===== config.mk =====
export PLATFORM = ihp-sg13g2
export DESIGN_NAME = mem_bus_arbiter
export DESIGN_NICKNAME = d
export VERILOG_FILES = /design/src/rtl/mem_bus_arbiter_pkg.sv /design/src/rtl/mem_bus_arbiter_rr.sv /design/src/rtl/mem_bus_arbiter.sv
export SDC_FILE = /design/constraint.sdc
export NUM_CORES = 1
export LEC_CHECK = 0
export BUFFER_PORTS_ARGS = -buffer_cell sg13g2_buf_2
export CAP_MARGIN = 0
export CORE_ASPECT_RATIO = 1.4
export CORE_MARGIN = 22
export CORE_UTILIZATION = 40
export CTS_CLUSTER_DIAMETER = 30
export DETAILED_ROUTE_END_ITERATION = 8
export PLACE_DENSITY = 0.76
export REMOVE_ABC_BUFFERS = 1
export SYNTH_ARGS = -nofsm -noshare
export SYNTH_HDL_FRONTEND = slang
export SYNTH_HIERARCHICAL = 1
export SYNTH_SLANG_ARGS = --single-unit

===== constraint.sdc =====
create_clock -name i_clk -period 1.16 [get_ports i_clk]
set_clock_uncertainty 0.1 [all_clocks]
set_input_delay 0.116 -clock i_clk [delete_from_list [all_inputs] [get_ports i_clk]]
set_output_delay 0.116 -clock i_clk [all_outputs]
set_load 0.02 [all_outputs]

===== src/rtl/mem_bus_arbiter_pkg.sv =====
// mem_bus_arbiter_pkg: state encodings and grant constants for the two-master bus arbiter
package mem_bus_arbiter_pkg;
  localparam logic [1:0] ARB_IDLE     = 2'b00;
  localparam logic [1:0] ARB_STROBE   = 2'b01;
  localparam logic [1:0] ARB_WAIT_ACK = 2'b10;
  localparam logic [1:0] ARB_RELEASE  = 2'b11;
  localparam logic [1:0] GNT_NONE     = 2'b00;
  localparam logic [1:0] GNT_M0       = 2'b01;
  localparam logic [1:0] GNT_M1       = 2'b10;
endpackage


===== src/rtl/mem_bus_arbiter_rr.sv =====
// mem_bus_arbiter_rr: two-way winner select, fixed or round-robin, with last-grant history
module mem_bus_arbiter_rr
  import mem_bus_arbiter_pkg::*;
#(
  parameter bit FIXED_PRI = 1'b0
) (
  input  logic       i_clk,
  input  logic       i_rst_n,
  input  logic [1:0] i_req,
  input  logic       i_upd,
  input  logic       i_upd_m1,
  output logic [1:0] o_win
);
  logic r_last_m1;
  // Reset history to M1 so M0 wins the first tie
  always_ff @(posedge i_clk or negedge i_rst_n)
    if (!i_rst_n) r_last_m1 <= 1'b1;
    else if (i_upd) r_last_m1 <= i_upd_m1;
  always_comb
    o_win = (&i_req) ? ((FIXED_PRI || r_last_m1) ? GNT_M0 : GNT_M1) :
            i_req[0] ? GNT_M0 : i_req[1] ? GNT_M1 : GNT_NONE;
endmodule


===== src/rtl/mem_bus_arbiter.sv =====
// mem_bus_arbiter: shares one async AS_N/WR_N/ACK_N memory bus between two masters,
// one locked bus cycle at a time, with timeout abort when ACK_N never arrives.
module mem_bus_arbiter
  import mem_bus_arbiter_pkg::*;
#(
  parameter int AW        = 32,
  parameter int DW        = 32,
  parameter int TO_CYC    = 64,
  parameter bit FIXED_PRI = 1'b0
) (
  input  logic          i_clk,
  input  logic          i_rst_n,
  input  logic          i_m0_mr,
  input  logic          i_m0_mw,
  input  logic [AW-1:0] i_m0_addr,
  input  logic [DW-1:0] i_m0_dout,
  output logic          o_m0_done,
  input  logic          i_m1_mr,
  input  logic          i_m1_mw,
  input  logic [AW-1:0] i_m1_addr,
  input  logic [DW-1:0] i_m1_dout,
  output logic          o_m1_done,
  output logic [DW-1:0] o_rd_data,
  output logic [AW-1:0] o_bus_addr,
  output logic [DW-1:0] o_bus_dout,
  input  logic [DW-1:0] i_bus_din,
  output logic          o_as_n,
  output logic          o_wr_n,
  input  logic          i_ack_n,
  output logic [1:0]    o_gnt,
  output logic          o_busy,
  output logic          o_timeout,
  output logic [1:0]    o_arb_state
);
  localparam int CW = $clog2(TO_CYC + 1);
  logic [1:0]    r_state, r_gnt, r_done;
  logic [CW-1:0] r_cnt;
  logic          r_as_n, r_wr_n, r_timeout;
  logic [AW-1:0] r_addr;
  logic [DW-1:0] r_dout, r_rd;
  logic [1:0]    w_req, w_win;
  logic          w_upd;
  assign w_req = {i_m1_mr | i_m1_mw, i_m0_mr | i_m0_mw};
  assign w_upd = (r_state == ARB_RELEASE) && i_ack_n;
  mem_bus_arbiter_rr #(.FIXED_PRI(FIXED_PRI)) u_rr (
    .i_clk    (i_clk),
    .i_rst_n  (i_rst_n),
    .i_req    (w_req),
    .i_upd    (w_upd),
    .i_upd_m1 (r_gnt[1]),
    .o_win    (w_win)
  );
  always_ff @(posedge i_clk or negedge i_rst_n)
    if (!i_rst_n) begin
      r_state   <= ARB_IDLE;
      r_gnt     <= GNT_NONE;
      r_done    <= GNT_NONE;
      r_cnt     <= '0;
      r_as_n    <= 1'b1;
      r_wr_n    <= 1'b1;
      r_timeout <= 1'b0;
      r_addr    <= '0;
      r_dout    <= '0;
      r_rd      <= '0;
    end else begin
      r_done    <= GNT_NONE;
      r_timeout <= 1'b0;
      case (r_state)
        ARB_IDLE: if (|w_req) begin
          r_state <= ARB_STROBE;
          r_gnt   <= w_win;
          r_as_n  <= 1'b0;
          r_addr  <= w_win[1] ? i_m1_addr : i_m0_addr;
          r_dout  <= w_win[1] ? i_m1_dout : i_m0_dout;
          r_wr_n  <= w_win[1] ? ~i_m1_mw : ~i_m0_mw;
        end
        ARB_STROBE: begin
          r_cnt   <= '0;
          r_state <= ARB_WAIT_ACK;
        end
        ARB_WAIT_ACK: if (!i_ack_n || r_cnt == CW'(TO_CYC - 1)) begin
          r_state   <= ARB_RELEASE;
          r_as_n    <= 1'b1;
          r_wr_n    <= 1'b1;
          r_done    <= r_gnt;
          r_timeout <= i_ack_n;
          if (!i_ack_n) r_rd <= i_bus_din;
        end else r_cnt <= r_cnt + CW'(1);
        default: if (i_ack_n) begin
          r_state <= ARB_IDLE;
          r_gnt   <= GNT_NONE;
        end
      endcase
    end
  assign o_m0_done   = r_done[0];
  assign o_m1_done   = r_done[1];
  assign o_rd_data   = r_rd;
  assign o_bus_addr  = r_addr;
  assign o_bus_dout  = r_dout;
  assign o_as_n      = r_as_n;
  assign o_wr_n      = r_wr_n;
  assign o_gnt       = r_gnt;
  assign o_busy      = r_state != ARB_IDLE;
  assign o_timeout   = r_timeout;
  assign o_arb_state = r_state;
endmodule

===== ihp-sg13g2_excerpts/config.mk =====
# From ihp-sg13g2/config.mk (excerpt)
# A value set with ?= is a default, which the design's own settings replace.
export DONT_USE_CELLS += \
sg13g2_lgcp_1 \
sg13g2_sighold \
sg13g2_slgcp_1 \
sg13g2_dfrbp_2
export IO_PLACER_V ?= Metal2
export IO_PLACER_H ?= Metal3
export CORE_MARGIN ?= 17.5
export PLACE_DENSITY ?= 0.65
export MIN_ROUTING_LAYER    ?= Metal2
export MAX_ROUTING_LAYER    ?= Metal5

===== ihp-sg13g2_excerpts/tech.lef =====
# From ihp-sg13g2/lef/sg13g2_tech.lef (excerpt)
LAYER Metal1
  TYPE ROUTING ;
  DIRECTION HORIZONTAL ;
  PITCH 0.42 ;
  WIDTH 0.16 ;
END Metal1
LAYER Metal2
  TYPE ROUTING ;
  DIRECTION VERTICAL ;
  PITCH 0.48 ;
  WIDTH 0.20 ;
END Metal2
LAYER Metal3
  TYPE ROUTING ;
  DIRECTION HORIZONTAL ;
  PITCH 0.42 ;
  WIDTH 0.20 ;
END Metal3
LAYER Metal4
  TYPE ROUTING ;
  DIRECTION VERTICAL ;
  PITCH 0.48 ;
  WIDTH 0.20 ;
END Metal4
LAYER Metal5
  TYPE ROUTING ;
  DIRECTION HORIZONTAL ;
  PITCH 0.42 ;
  WIDTH 0.20 ;
END Metal5
# From ihp-sg13g2/lef/sg13g2_stdcell.lef (excerpt)
SITE CoreSite
  CLASS CORE ;
  SIZE 0.48 BY 3.78 ;
END CoreSite

===== ihp-sg13g2_excerpts/setRC.tcl =====
# From ihp-sg13g2/setRC.tcl (excerpt)
# kohm/um and pF/um, for estimates until the routed wires are extracted.
set_layer_rc -layer Metal2 -resistance 2.53519E-03 -capacitance 1.69121E-04
set_layer_rc -layer Metal3 -resistance 1.54329E-03 -capacitance 1.82832E-04
set_layer_rc -layer Metal4 -resistance 6.31424E-04 -capacitance 1.66454E-04
set_layer_rc -layer Metal5 -resistance 6.84051E-04 -capacitance 8.57431E-05
set_wire_rc -signal -resistance 2.07259E-03 -capacitance 1.73072E-04
set_wire_rc -clock -resistance 2.48603E-03 -capacitance 1.44812E-04

===== ihp-sg13g2_excerpts/cells.lib =====
/* An excerpt, not the whole library; the values are those that the flow read. Cells: for some kinds
   of gate, the type with the most instances after synthesis (run 1). Some cells of the worst setup
   path after synthesis (run 1) are included. Some of that path's arcs have their delay table, with
   only the index points near the path's slews and loads. Where several tables fit an arc's edges,
   the slowest sets its delay; tables that set no delay on this path are left out. Everything else
   is left out. */
/* ihp-sg13g2/lib/sg13g2_stdcell_typ_1p20V_25C.lib */
library (sg13g2_stdcell_typ_1p20V_25C) {
  delay_model : table_lookup;
  capacitive_load_unit (1,pf);
  leakage_power_unit : "1pW";
  time_unit : "1ns";
  voltage_unit : "1V";
  nom_temperature : 25;
  nom_voltage : 1.2;
  operating_conditions (sg13g2_stdcell_typ_1p20V_25C) {
    process : 1;
    temperature : 25;
    voltage : 1.2;
  }
  lu_table_template (TIMING_DELAY_7x7ds1) {
    variable_1 : input_net_transition;
    variable_2 : total_output_net_capacitance;
  }
  cell (sg13g2_a21oi_1) {
    area : 9.072;
    cell_leakage_power : 114.477;
    pin (Y) {
      direction : "output";
      function : "!((A1*A2)+B1)";
      max_capacitance : 0.3;
    }
    pin (A1) {
      direction : "input";
      capacitance : 0.00301392;
      rise_capacitance : 0.00298592;
      fall_capacitance : 0.00304192;
    }
    pin (A2) {
      direction : "input";
      capacitance : 0.00304949;
      rise_capacitance : 0.00309582;
      fall_capacitance : 0.00300316;
    }
    pin (B1) {
      direction : "input";
      capacitance : 0.00287829;
      rise_capacitance : 0.0029488;
      fall_capacitance : 0.00280779;
    }
  }
  cell (sg13g2_buf_2) {
    area : 9.072;
    pin (X) {
      direction : "output";
      function : "A";
      max_capacitance : 0.6;
      timing () {
        related_pin : "A";
        timing_sense : positive_unate;
        timing_type : combinational;
        cell_rise (TIMING_DELAY_7x7ds1) {
          index_1 ("0.0186, 0.0966, 0.174");
          index_2 ("0.0468, 0.078");
          values ( \
            "0.126202, 0.169967", \
            "0.164723, 0.20844", \
            "0.190429, 0.234213" \
          );
        }
      }
    }
    pin (A) {
      direction : "input";
      capacitance : 0.00261926;
      rise_capacitance : 0.002663;
      fall_capacitance : 0.00257552;
    }
  }
  cell (sg13g2_dfrbpq_1) {
    area : 48.9888;
    cell_leakage_power : 510.516;
    pin (Q) {
      direction : "output";
      function : "IQ";
      max_capacitance : 0.3;
      timing () {
        related_pin : "CLK";
        timing_sense : non_unate;
        timing_type : rising_edge;
        cell_fall (TIMING_DELAY_7x7ds1) {
          index_1 ("0.0186, 0.0966");
          index_2 ("0.0234, 0.039, 0.0648");
          values ( \
            "0.209118, 0.243731, 0.300859", \
            "0.246853, 0.281603, 0.338701" \
          );
        }
      }
    }
    pin (CLK) {
      direction : "input";
      capacitance : 0.00276968;
      rise_capacitance : 0.00296935;
      fall_capacitance : 0.00253673;
    }
    pin (D) {
      direction : "input";
      capacitance : 0.00141962;
      rise_capacitance : 0.00140953;
      fall_capacitance : 0.00142972;
    }
    pin (RESET_B) {
      direction : "input";
      capacitance : 0.00508666;
      rise_capacitance : 0.00509659;
      fall_capacitance : 0.00507838;
    }
    ff (IQ,IQN) {
      clear : "RESET_B'";
      clocked_on : "CLK";
      next_state : "D";
    }
  }
  cell (sg13g2_mux2_1) {
    area : 18.144;
    cell_leakage_power : 246.339;
    pin (X) {
      direction : "output";
      function : "(!S*A0)+(S*A1)";
      max_capacitance : 0.3;
      timing () {
        related_pin : "S";
        timing_sense : negative_unate;
        timing_type : combinational;
        when : "(A0 * !A1)";
        cell_fall (TIMING_DELAY_7x7ds1) {
          index_1 ("0.0966, 0.174");
          index_2 ("0.001, 0.0234");
          values ( \
            "0.171992, 0.237997", \
            "0.193266, 0.259153" \
          );
        }
      }
    }
    pin (A0) {
      direction : "input";
      capacitance : 0.00278055;
      rise_capacitance : 0.00282301;
      fall_capacitance : 0.00273808;
    }
    pin (A1) {
      direction : "input";
      capacitance : 0.00288461;
      rise_capacitance : 0.0029269;
      fall_capacitance : 0.00284232;
    }
    pin (S) {
      direction : "input";
      capacitance : 0.00505031;
      rise_capacitance : 0.00509659;
      fall_capacitance : 0.00500403;
    }
  }
  cell (sg13g2_nand2b_2) {
    area : 14.5152;
    pin (Y) {
      direction : "output";
      function : "!(!A_N*B)";
      max_capacitance : 0.6;
      timing () {
        related_pin : "A_N";
        timing_sense : positive_unate;
        timing_type : combinational;
        cell_fall (TIMING_DELAY_7x7ds1) {
          index_1 ("0.0186, 0.0966");
          index_2 ("0.001, 0.0468, 0.078");
          values ( \
            "0.0842136, 0.188233, 0.254974", \
            "0.122387, 0.226631, 0.293458" \
          );
        }
      }
    }
    pin (A_N) {
      direction : "input";
      capacitance : 0.00219968;
      rise_capacitance : 0.00223209;
      fall_capacitance : 0.00216728;
    }
    pin (B) {
      direction : "input";
      capacitance : 0.00561566;
      rise_capacitance : 0.00570838;
      fall_capacitance : 0.00552294;
    }
  }
  cell (sg13g2_nor2_1) {
    area : 7.2576;
    cell_leakage_power : 82.9235;
    pin (Y) {
      direction : "output";
      function : "!(A+B)";
      max_capacitance : 0.3;
    }
    pin (A) {
      direction : "input";
      capacitance : 0.00304068;
      rise_capacitance : 0.00301218;
      fall_capacitance : 0.00306918;
    }
    pin (B) {
      direction : "input";
      capacitance : 0.00291906;
      rise_capacitance : 0.00299277;
      fall_capacitance : 0.00284534;
    }
  }
  cell (sg13g2_nor2_2) {
    area : 10.8864;
    pin (Y) {
      direction : "output";
      function : "!(A+B)";
      max_capacitance : 0.3;
      timing () {
        related_pin : "B";
        timing_sense : negative_unate;
        timing_type : combinational;
        cell_rise (TIMING_DELAY_7x7ds1) {
          index_1 ("0.0186, 0.0966, 0.174");
          index_2 ("0.001, 0.0234");
          values ( \
            "0.0310609, 0.0993172", \
            "0.0515849, 0.133242", \
            "0.062146, 0.161613" \
          );
        }
      }
    }
    pin (A) {
      direction : "input";
      capacitance : 0.00580332;
      rise_capacitance : 0.0057576;
      fall_capacitance : 0.00584904;
    }
    pin (B) {
      direction : "input";
      capacitance : 0.00560432;
      rise_capacitance : 0.00575112;
      fall_capacitance : 0.00545751;
    }
  }
}

[After elaboration in Yosys (flattened, before gate mapping)]
Index checks and enable logic that the tools add are counted.
Storage, ports and cells
  logic and storage cells: 67
  input port bits: 167
  register bits: 113
  output and inout port bits: 106
Operators by class
  muxes and demuxes: 24
  reductions and logical operators: 18
  equal/unequal tests: 7
  bitwise logic cells: 6
  $add $sub $neg: 1
Operator list (count)
  32-bit 2-to-1 mux: 2
  2-bit 2-to-1 mux: 10
  7-bit case mux with 2 select lines: 1
  3-bit AND reduction: 4
  2-bit nonzero test: 4
  7-bit by 1-bit adder with 7-bit output, second input constant: 1
  7-bit by 6-bit equality test with 1-bit output, second input constant: 1
  7-bit 2-to-1 mux: 1
  1-bit 2-to-1 mux: 6
  2-bit != test, second input constant: 3
  2-bit case mux with 3 select lines: 1
  2-bit AND reduction: 3
  2-bit equality test, second input constant: 2
  1-bit NOT: 4
  1-bit case mux with 2 select lines: 2
  2-bit case mux with 2 select lines: 1
  4-bit nonzero test: 1
  2-bit OR reduction: 2
  2-bit by 1-bit equality test with 1-bit output, second input constant: 1
  2-bit zero test: 1
  1-bit bitwise OR: 2
  1-bit logical AND: 1
  1-bit zero test: 1
  1-bit logical OR: 1

[Longest topological paths before layout]
Gate-level depths: netlist (run 1).
  depth in word-level cells: 7
  depth in mapped cells: 9
  depth with buffers taken out: 6

[Hierarchy]
Netlist (run 1), hierarchy kept.
By module, submodules not included
  mem_bus_arbiter: area an instance 9318.7 um^2, times used 1, cells each 506, seq. area each 5486.7 um^2
  mem_bus_arbiter_rr: area an instance 98.0 um^2, times used 1, cells each 7, seq. area each 49.0 um^2

[Worst setup path before layout (run 1)]
Ideal clock, no wire load.
  kind: register to register
  start: reg r_state[0], in the netlist o_arb_state[0]
  end: reg r_rd[10], in the netlist o_rd_data[10]
  stages on the path, launching flop included: 6
  slack: 62 ps
  required time: 938 ps
  buffers on the path: 2
  data arrival time: 876 ps
  setup time: 122 ps
  clock period less this slack: 1098 ps
  cells stage by stage: dfrbpq_1 > buf_8 > nand2b_2 > nor2_2 > buf_2 > mux2_1
Between the ends
  cells in the longest elaborated chain, start to end: 2
RTL lines
  start, declared: RTL line mem_bus_arbiter.sv:36  | logic [1:0] r_state, r_gnt, r_done;
  start signal, assigned: RTL line mem_bus_arbiter.sv:55  | r_state <= ARB_IDLE;
  start signal, assigned: RTL line mem_bus_arbiter.sv:70  | r_state <= ARB_STROBE;
  start signal, assigned: RTL line mem_bus_arbiter.sv:79  | r_state <= ARB_WAIT_ACK;
  2-bit equality test: RTL line mem_bus_arbiter.sv:68  | case (r_state)
  3-bit AND reduction (no source line)
  end signal, assigned: RTL line mem_bus_arbiter.sv:87  | if (!i_ack_n) r_rd <= i_bus_din;
  end, declared: RTL line mem_bus_arbiter.sv:40  | logic [DW-1:0] r_dout, r_rd;
Every way passes these cells.
A chain may end at the register's enable or synchronous reset.

[Final worst setup path (run 1)]
  start: reg u_rr.r_last_m1
  end: reg r_dout[16], in the netlist o_bus_dout[16]
Between the ends
  cells in the longest elaborated chain, start to end: 3
RTL lines
  start, declared: RTL line mem_bus_arbiter_rr.sv:14  | logic r_last_m1;
  start signal, assigned: RTL line mem_bus_arbiter_rr.sv:18  | else if (i_upd) r_last_m1 <= i_upd_m1;
  2-bit 2-to-1 mux (2 in a row): RTL line mem_bus_arbiter_rr.sv:20  | o_win = (&i_req) ? ((FIXED_PRI || r_last_m1) ? GNT_M0 : GNT_M1) :
  net w_win[1]: RTL line mem_bus_arbiter.sv:41  | logic [1:0] w_req, w_win;
  32-bit 2-to-1 mux: RTL line mem_bus_arbiter.sv:74  | r_dout <= w_win[1] ? i_m1_dout : i_m0_dout;
  end signal, assigned: RTL line mem_bus_arbiter.sv:74
  end, declared: RTL line mem_bus_arbiter.sv:40
The timed path passes the listed nets, and every way through them passes these cells.

[Cells and area after synthesis (run 1), for the excerpt's cell types]
Instances and area
  a21oi_1: count 135, total area 1224.7 um^2
  dfrbpq_1: count 113, total area 5535.7 um^2
  nor2_1: count 75, total area 544.3 um^2
  mux2_1: count 34, total area 616.9 um^2
  buf_2: count 14, total area 127.0 um^2
  nor2_2: count 2, total area 21.8 um^2
  nand2b_2: count 1, total area 14.5 um^2
  types not in the excerpt (21): count 139, total area 1331.7 um^2
  total: count 513, total area 9416.7 um^2

[Worst setup path after synthesis (run 1), arc by arc]
Ideal clock, no wire load.
Launch
  kind: register to register
  clock arrival at the launching flip-flop: 0.0000 ns
Arcs
  dfrbpq_1: pins CLK -> Q, edges rise -> fall, input transition 0.0000 ns, load capacitance 0.0284 pF, arc delay 0.2112 ns
  buf_8: pins A -> X, edges fall -> fall, input transition 0.0936 ns, load capacitance 0.0298 pF, arc delay 0.1091 ns
  nand2b_2: pins A_N -> Y, edges fall -> fall, input transition 0.0291 ns, load capacitance 0.0110 pF, arc delay 0.1120 ns
  nor2_2: pins B -> Y, edges fall -> rise, input transition 0.0505 ns, load capacitance 0.0182 pF, arc delay 0.0960 ns
  buf_2: pins A -> X, edges rise -> rise, input transition 0.0956 ns, load capacitance 0.0510 pF, arc delay 0.1701 ns
  mux2_1: pins S -> X, edges rise -> fall, input transition 0.1129 ns, load capacitance 0.0014 pF, arc delay 0.1777 ns
End of the path
  data arrival time: 0.8761 ns
  required time: 0.9379 ns
  slack: 0.0618 ns

==> out/metrics.yaml, run 1 <==
start_util_pct: 41.1
syn_area_mm2: 0.00942
cts_tree: "done"
p_total_uw: 21900
clock-sinks: 113
grt_pass1_wl_mm: 52.6
crit_path_max_fanout: 4
synth_seq_cells: 113
max_cap_violations: 0
synth.most_common_cell: "a21oi_1"
portBuffers: 272
ys_seq_area_share_pct: 58.8
synth_top_cell_area_share_pct: 58.8
synth_top_area_cell: "dfrbpq_1"
fin_ws_ns: -0.0520
viasPerCell: 6.27
row_count: 47
cp.required_ns: 1.29
ys_warn_count: 4
fill_cells: 699
syn_inst: 513
route.detailed.drc: 0
wire_per_inst_um: 37.7
hold_viol: 0
routabilityCongestion: 0.596
drtIter0Drc: 701
p_leak_uw: 0.547
vias: 6863
rsz0062_at_grt: "yes"
wl_metal4_mm: 5.66
tightest_slew_ns: 0.311
ir_drop_mv: 17.5
cts_buffers: 49
grt_pass1_vias: 6355
max_freq_mhz: 825
dp_slack_ns: -0.232
relSlewSlack_pct: 87.6
fin_crit_ns: 1.21
grtUsageTotal_pct: 12.4
ioPinCount: 273
slew_viol_final: 0
utilization_pct: 79.9
grt_max_degree: 17
die_y_um: 226
drv_fanout: 1
antenna_found_initial: 0
metal3WireLength_mm: 14.2
final_net_count: 1249
critPathKind: "reg -> reg"
cts_root_buf: "buf_8"
tap_cells: 0
dieArea_mm2: 0.0392
arrival_ns: 1.34
dr.pass1.iters: 5
clkLatencyLatePin_ns: 0.36
synth_ff_type: "dfrbpq_1"
min_path_type: "in -> reg"
outcome: "finished with violations"
hpwlAfterDp_mm: 21.7
fp.coreArea_mm2: 0.0229
ys_top_cells_by_count: "135 x a21oi_1, 113 x dfrbpq_1, 75 x nor2_1"
antennaDiodeCount: 0
yosysUniqueCellTypes: 28
syn2layout_area_growth_pct: 94.7
place_area_mm2: 0.0127
htreeDepth: 5
p_per_area_mw_per_mm2: 1200
fp.dieW_um: 174
ant_nets: 0
syn_area_per_cell_um2: 18.4
setup_violations: 10
synth_area_leaders: "dfrbpq_1 59%, a21oi_1 13%, mux2_1 6.6%, nor2b_1 6.4%, nor2_1 5.8%"
violations: "max-fanout violations, negative setup slack"
critPathCaptureType: "flop"
drive_gt1_share_pct: 47.0
overflow: 0
start_kind: "flop"
period_share_pct: 104
cts_max_path_buffers: 3
routed_wl_mm: 41.3
design_area_mm2: 0.0183
path_clk_slew_ns: 0.03
wl_metal2_mm: 21.3
placed cells by master (no fill, tap or decap), drive strengths merged:
master | Yosys | layout
a21oi | 136 | 136
nand4 | 2 | 2
and2 | 5 | 5
nor2b | 66 | 66
inv | 8 | 23
dlygate4sd3 | 0 | 166
o21ai | 6 | 6
nand3 | 1 | 1
a22oi | 2 | 2
nor4 | 1 | 1
nor2 | 77 | 77
nand2 | 11 | 11
or3 | 1 | 1
a221oi | 3 | 3
mux2 | 34 | 34
nand2b | 2 | 2
or2 | 3 | 3
nand3b | 1 | 1
dfrbpq | 113 | 113
nor3 | 2 | 2
buf | 39 | 440
power by group:
part / switching [uW] / internal [uW] / total (uW)
registers: 718 / 7730 / 8450
logic: 4040 / 3640 / 7680
clock network: 1690 / 4120 / 5810
registers in the layout, summed over array words and instances, names as in the netlist:
name / flops
o_rd_data: 32
o_timeout: 1
o_as_n: 1
o_gnt: 2
u_rr/r_last_m1: 1
o_bus_addr: 32
o_wr_n: 1
r_done: 2
o_bus_dout: 32
o_arb_state: 2
r_cnt: 7
worst paths after layout:
path | start | to | slack [ns] | depth (start not counted)
worst max-delay path | u_rr/r_last_m1$_DFFE_PN1P_ | o_bus_dout[16]$_DFFE_PN0P_ | -0.05 | 9
worst min register to register | r_cnt[6]$_DFFE_PN0P_ | r_cnt[5]$_DFFE_PN0P_ | 0.20 | 1
worst max register to register | u_rr/r_last_m1$_DFFE_PN1P_ | o_bus_dout[16]$_DFFE_PN0P_ | -0.05 | 9
worst min-delay path | i_m1_mr | o_wr_n$_DFFE_PN1P_ | 0.07 | 5
max in group asynchronous | i_rst_n | o_bus_dout[18]$_DFFE_PN0P_ | 0.10 | 6
min in group asynchronous | i_rst_n | o_bus_addr[11]$_DFFE_PN0P_ | 0.30 | 2
final cells by class:
cell class                      count  area [um^2]  area share, %
Clock inverter                     15         81.6          0.445
Clock buffer                       49         1500           8.20
Timing Repair Buffer              557         7230           39.4
Multi-Input combinational cell    353         3940           21.5
Inverter                            8         45.4          0.247
Sequential cell                   113         5540           30.2
cell families after synthesis:
logic type,synth area share [%]
simple gates,15.2
flops,58.8
mux,6.55
buf+inv,5.07
compound gates,14.4
per-layer routing:
metal / vias up / share of wire [%] / GRT usage (%)
Metal1: 2997 / - / -
Metal2: 3328 / 52 / 34.5
Metal3: 534 / 34 / 14.7
Metal4: 4 / 14 / 3.40
Metal5: - / 0.14 / 0
stage by stage:
stage / TNS [ns] / hold slack (ns) / cells
finish: -0.158 / 0.0683 / 1095
global route: -2.17 / 0.0849 / 1095
CTS: 0 / 0.0354 / 1090
detailed placement: -6.25 / 0.190 / 856
global placement: 0 / 0.190 / 851
floorplan: -160.82 / 0.0898 / 474
worst max-delay path: stages (launching register included):
cell	delay, ns
dfrbpq_2	0.19
nand2b_1	0.08
and2_1	0.12
buf_8	0.10
buf_8	0.08
buf_16	0.07
buf_1	0.08
nor2b_1	0.05
a21oi_1	0.11
a21oi_1	0.10
repair_timing:
action / 4_1_cts / 5_1_grt
gates resized for setup: 23 / 173
setup endpoints to repair: 42 / 82
pin swaps: 2 / 40
hold endpoints to repair: 105 / 0
setup buffers: 4 / 7
hold buffers: 166 / 0
(Power assumes the default switching activity.)
==> run 2: changes to the inputs <==
- clock period: 1.16 -> 1.2 ns (I/O delays scaled with it)
==> out/metrics.yaml, run 2 (synthesis results as in run 1) <==
crit_path_max_fanout: 8  # was 4
cp.required_ns: 1.33  # was 1.29 ns
overflow: 0  # unchanged
portBuffers: 272  # unchanged
start_kind: "input pin"  # was flop
cp_slowest_cell: "dlygate4sd3_1"  # was dfrbpq_2
antennaDiodeCount: 0  # unchanged
r2r_slack_ns: 0.03  # was -0.05 ns
place_area_mm2: 0.0125  # was 0.0127 mm^2
dr.pass1.iters: 4  # was 5
multiInputGateArea_mm2: 0.00347  # was 0.00394 mm^2
design_area_mm2: 0.0170  # was 0.0183 mm^2
seq_area_mm2: 0.00554  # about the same
viasPerCell: 5.92  # was 6.27
slew_viol_final: 0  # unchanged
grt_max_degree: 17  # unchanged
fin_ws_ns: -0.0194  # was -0.0520 ns
outcome: "finished with violations"  # unchanged
max_cap_violations: 0  # unchanged
cts_tree: "done"  # unchanged
fp.dieW_um: 174  # unchanged
fin_crit_ns: 1.22
cts_buffers: 49  # unchanged
period_share_pct: 102
regToRegEndpoint: "o_bus_dout[9]$_DFFE_PN0P_"  # was o_bus_dout[16]$_DFFE_PN0P_
wl_metal2_mm: 19.2  # was 21.3 mm
mostFrequentLayoutCells: "293 x buf_2, 167 x dlygate4sd3_1, 128 x a21oi_1, 112 x dfrbpq_1, 73 x nor2_1"  # was 290 x buf_2, 166 x dlygate4sd3_1, 111 x dfrbpq_1, 74 x nor2_1
critPathKind: "in -> reg"  # was reg -> reg
arrival_ns: 1.35  # was 1.34 ns
critPathCaptureType: "flop"  # unchanged
cpPeakStageDelay_ns: 0.36  # was 0.19 ns
dieArea_mm2: 0.0392  # unchanged
syn2layout_area_growth_pct: 80.4  # was 94.7%
vias: 6325  # was 6863
drtIter0Drc: 489  # was 701
finalNonFillerCells: 1068  # was 1095
crit_cells: 11  # was 9
ff2ff_path_depth: 9  # unchanged
drv_fanout: 1  # unchanged
worstSetupEndpoint: "o_bus_dout[9]$_DFFE_PN0P_"  # was o_bus_dout[16]$_DFFE_PN0P_
path_cells: "dlygate4sd3_1 -> buf_2 -> or2_1 -> and2_1 -> buf_8 -> buf_8 -> buf_2 -> buf_8 -> nor2b_2 -> a21oi_1 -> a21oi_1"  # was nand2b_1 -> and2_1 -> buf_8 -> buf_8 -> buf_16 -> buf_1 -> nor2b_1 -> a21oi_1 -> a21oi_1
setup_violations: 1  # was 10
grt_pass1_vias: 6213  # was 6355
fp.coreArea_mm2: 0.0229  # unchanged
wire_per_inst_um: 33.4  # was 37.7 um
ir_drop_mv: 17.9  # was 17.5 mV
clkLatencyLatePin_ns: 0.36  # about the same
route.detailed.drc: 0  # unchanged
relSlewSlack_pct: 91.6  # was 87.6%
critical-path-top-delay-family: "buffers and inverters"  # unchanged
tightest_slew_ns: 0.210  # was 0.311 ns
clock-sinks: 113  # unchanged
hold_viol: 0  # unchanged
cts_max_path_buffers: 3  # unchanged
die_y_um: 226  # unchanged
htreeDepth: 5  # unchanged
final_common_cell: "buf_2"  # unchanged
start_util_pct: 41.1  # unchanged
violations: "max-fanout violations, negative setup slack"  # unchanged
utilization_pct: 74.0  # was 79.9%
p_leak_uw: 0.592  # was 0.547 uW
crit_buf_inv: 6  # was 4
final_net_count: 1222  # was 1249
p_per_area_mw_per_mm2: 1170  # was 1200 mW/mm^2
routabilityCongestion: 0.610  # was 0.596
drive_gt1_share_pct: 37.3  # was 47.0%
timing.rr.start: "u_rr/r_last_m1$_DFFE_PN1P_"  # unchanged
max_freq_mhz: 820
row_count: 47  # unchanged
min_path_type: "in -> reg"  # unchanged
grtUsageTotal_pct: 12.0  # was 12.4%
metal3WireLength_mm: 12.6  # was 14.2 mm
wl_metal4_mm: 3.90  # was 5.66 mm
antenna_found_initial: 0  # unchanged
routed_wl_mm: 35.7  # was 41.3 mm
path_clk_slew_ns: 0.02  # was 0.03 ns
worstHoldStart: "i_m0_mr"  # was i_m1_mr
fill_cells: 829  # was 699
cpMostUsedCell: "buf_8"
rsz0062_at_grt: "yes"  # unchanged
hpwlAfterDp_mm: 21.1  # was 21.7 mm
tns_ns: -0.0194  # was -0.158 ns
cts_root_buf: "buf_8"  # unchanged
tap_cells: 0  # unchanged
crit_start: "i_m1_mw"  # was u_rr/r_last_m1$_DFFE_PN1P_
grt_pass1_wl_mm: 50.2  # was 52.6 mm
ant_nets: 0  # unchanged
ioPinCount: 273  # unchanged
place_inst: 835  # was 856
[run 2: worst min-delay path: stages]
cell and delay [ns]:
buf_2 0.06, nor4_2 0.04, nor2_2 0.06, buf_8 0.10
a21oi_1 0.07
[run 2: what timing repair did]
| action | 4_1_cts | 5_1_grt |
|---|---|---|
| setup buffers | 0 | 2 |
| gates resized for setup | 2 | 23 |
| hold buffers | 167 | 0 |
| pin swaps | 0 | 4 |
| setup endpoints to repair | 5 | 41 |
| hold endpoints to repair | 105 | 0 |
[run 2: worst min-delay path by stage]
stage                                      end  cells past startpoint
floorplan           o_arb_state[0]$_DFFE_PN0P_                      1
global placement          r_cnt[5]$_DFFE_PN0P_                      1
detailed placement        r_cnt[5]$_DFFE_PN0P_                      1
CTS                         o_wr_n$_DFFE_PN1P_                      5
global route                o_wr_n$_DFFE_PN1P_                      5
finish              o_bus_dout[29]$_DFFE_PN0P_                      5
[run 2: area by class of cell]
class                   instances  area share, %
flip-flops and latches        113           32.6
clock buffers                  49           8.86
repair buffers                530           37.3
multi-input cells             353           20.5
inverters                       8          0.267
clock inverters                15          0.481
[run 2: layer usage]
layer | track usage [%] | vias to the layer above | share of wire [%]
Metal5 | 0 | - | 0.0028
Metal4 | 3.31 | 2 | 11
Metal3 | 14.4 | 363 | 35
Metal2 | 32.9 | 3033 | 54
Metal1 | - | 2927 | -
[run 2: report_power, final]
part | total (uW) | switching (uW) | internal, uW
clock | 5590 | 1610 | 3980
combinational | 6170 | 3370 | 2790
sequential | 8100 | 632 | 7470
total | 19900 | 5620 | 14200
[run 2: metrics by stage]
stage          hold WS (ns)  power [uW]  worst slack [ns]
2_1_floorplan        0.0938       10700             -2.21
3_3_place_gp          0.187       13400            0.0350
3_5_place_dp          0.185       13500           -0.0958
4_1_cts              0.0421       19400            0.0248
5_1_grt              0.0427       20600           -0.0532
6_report             0.0405       19900           -0.0194
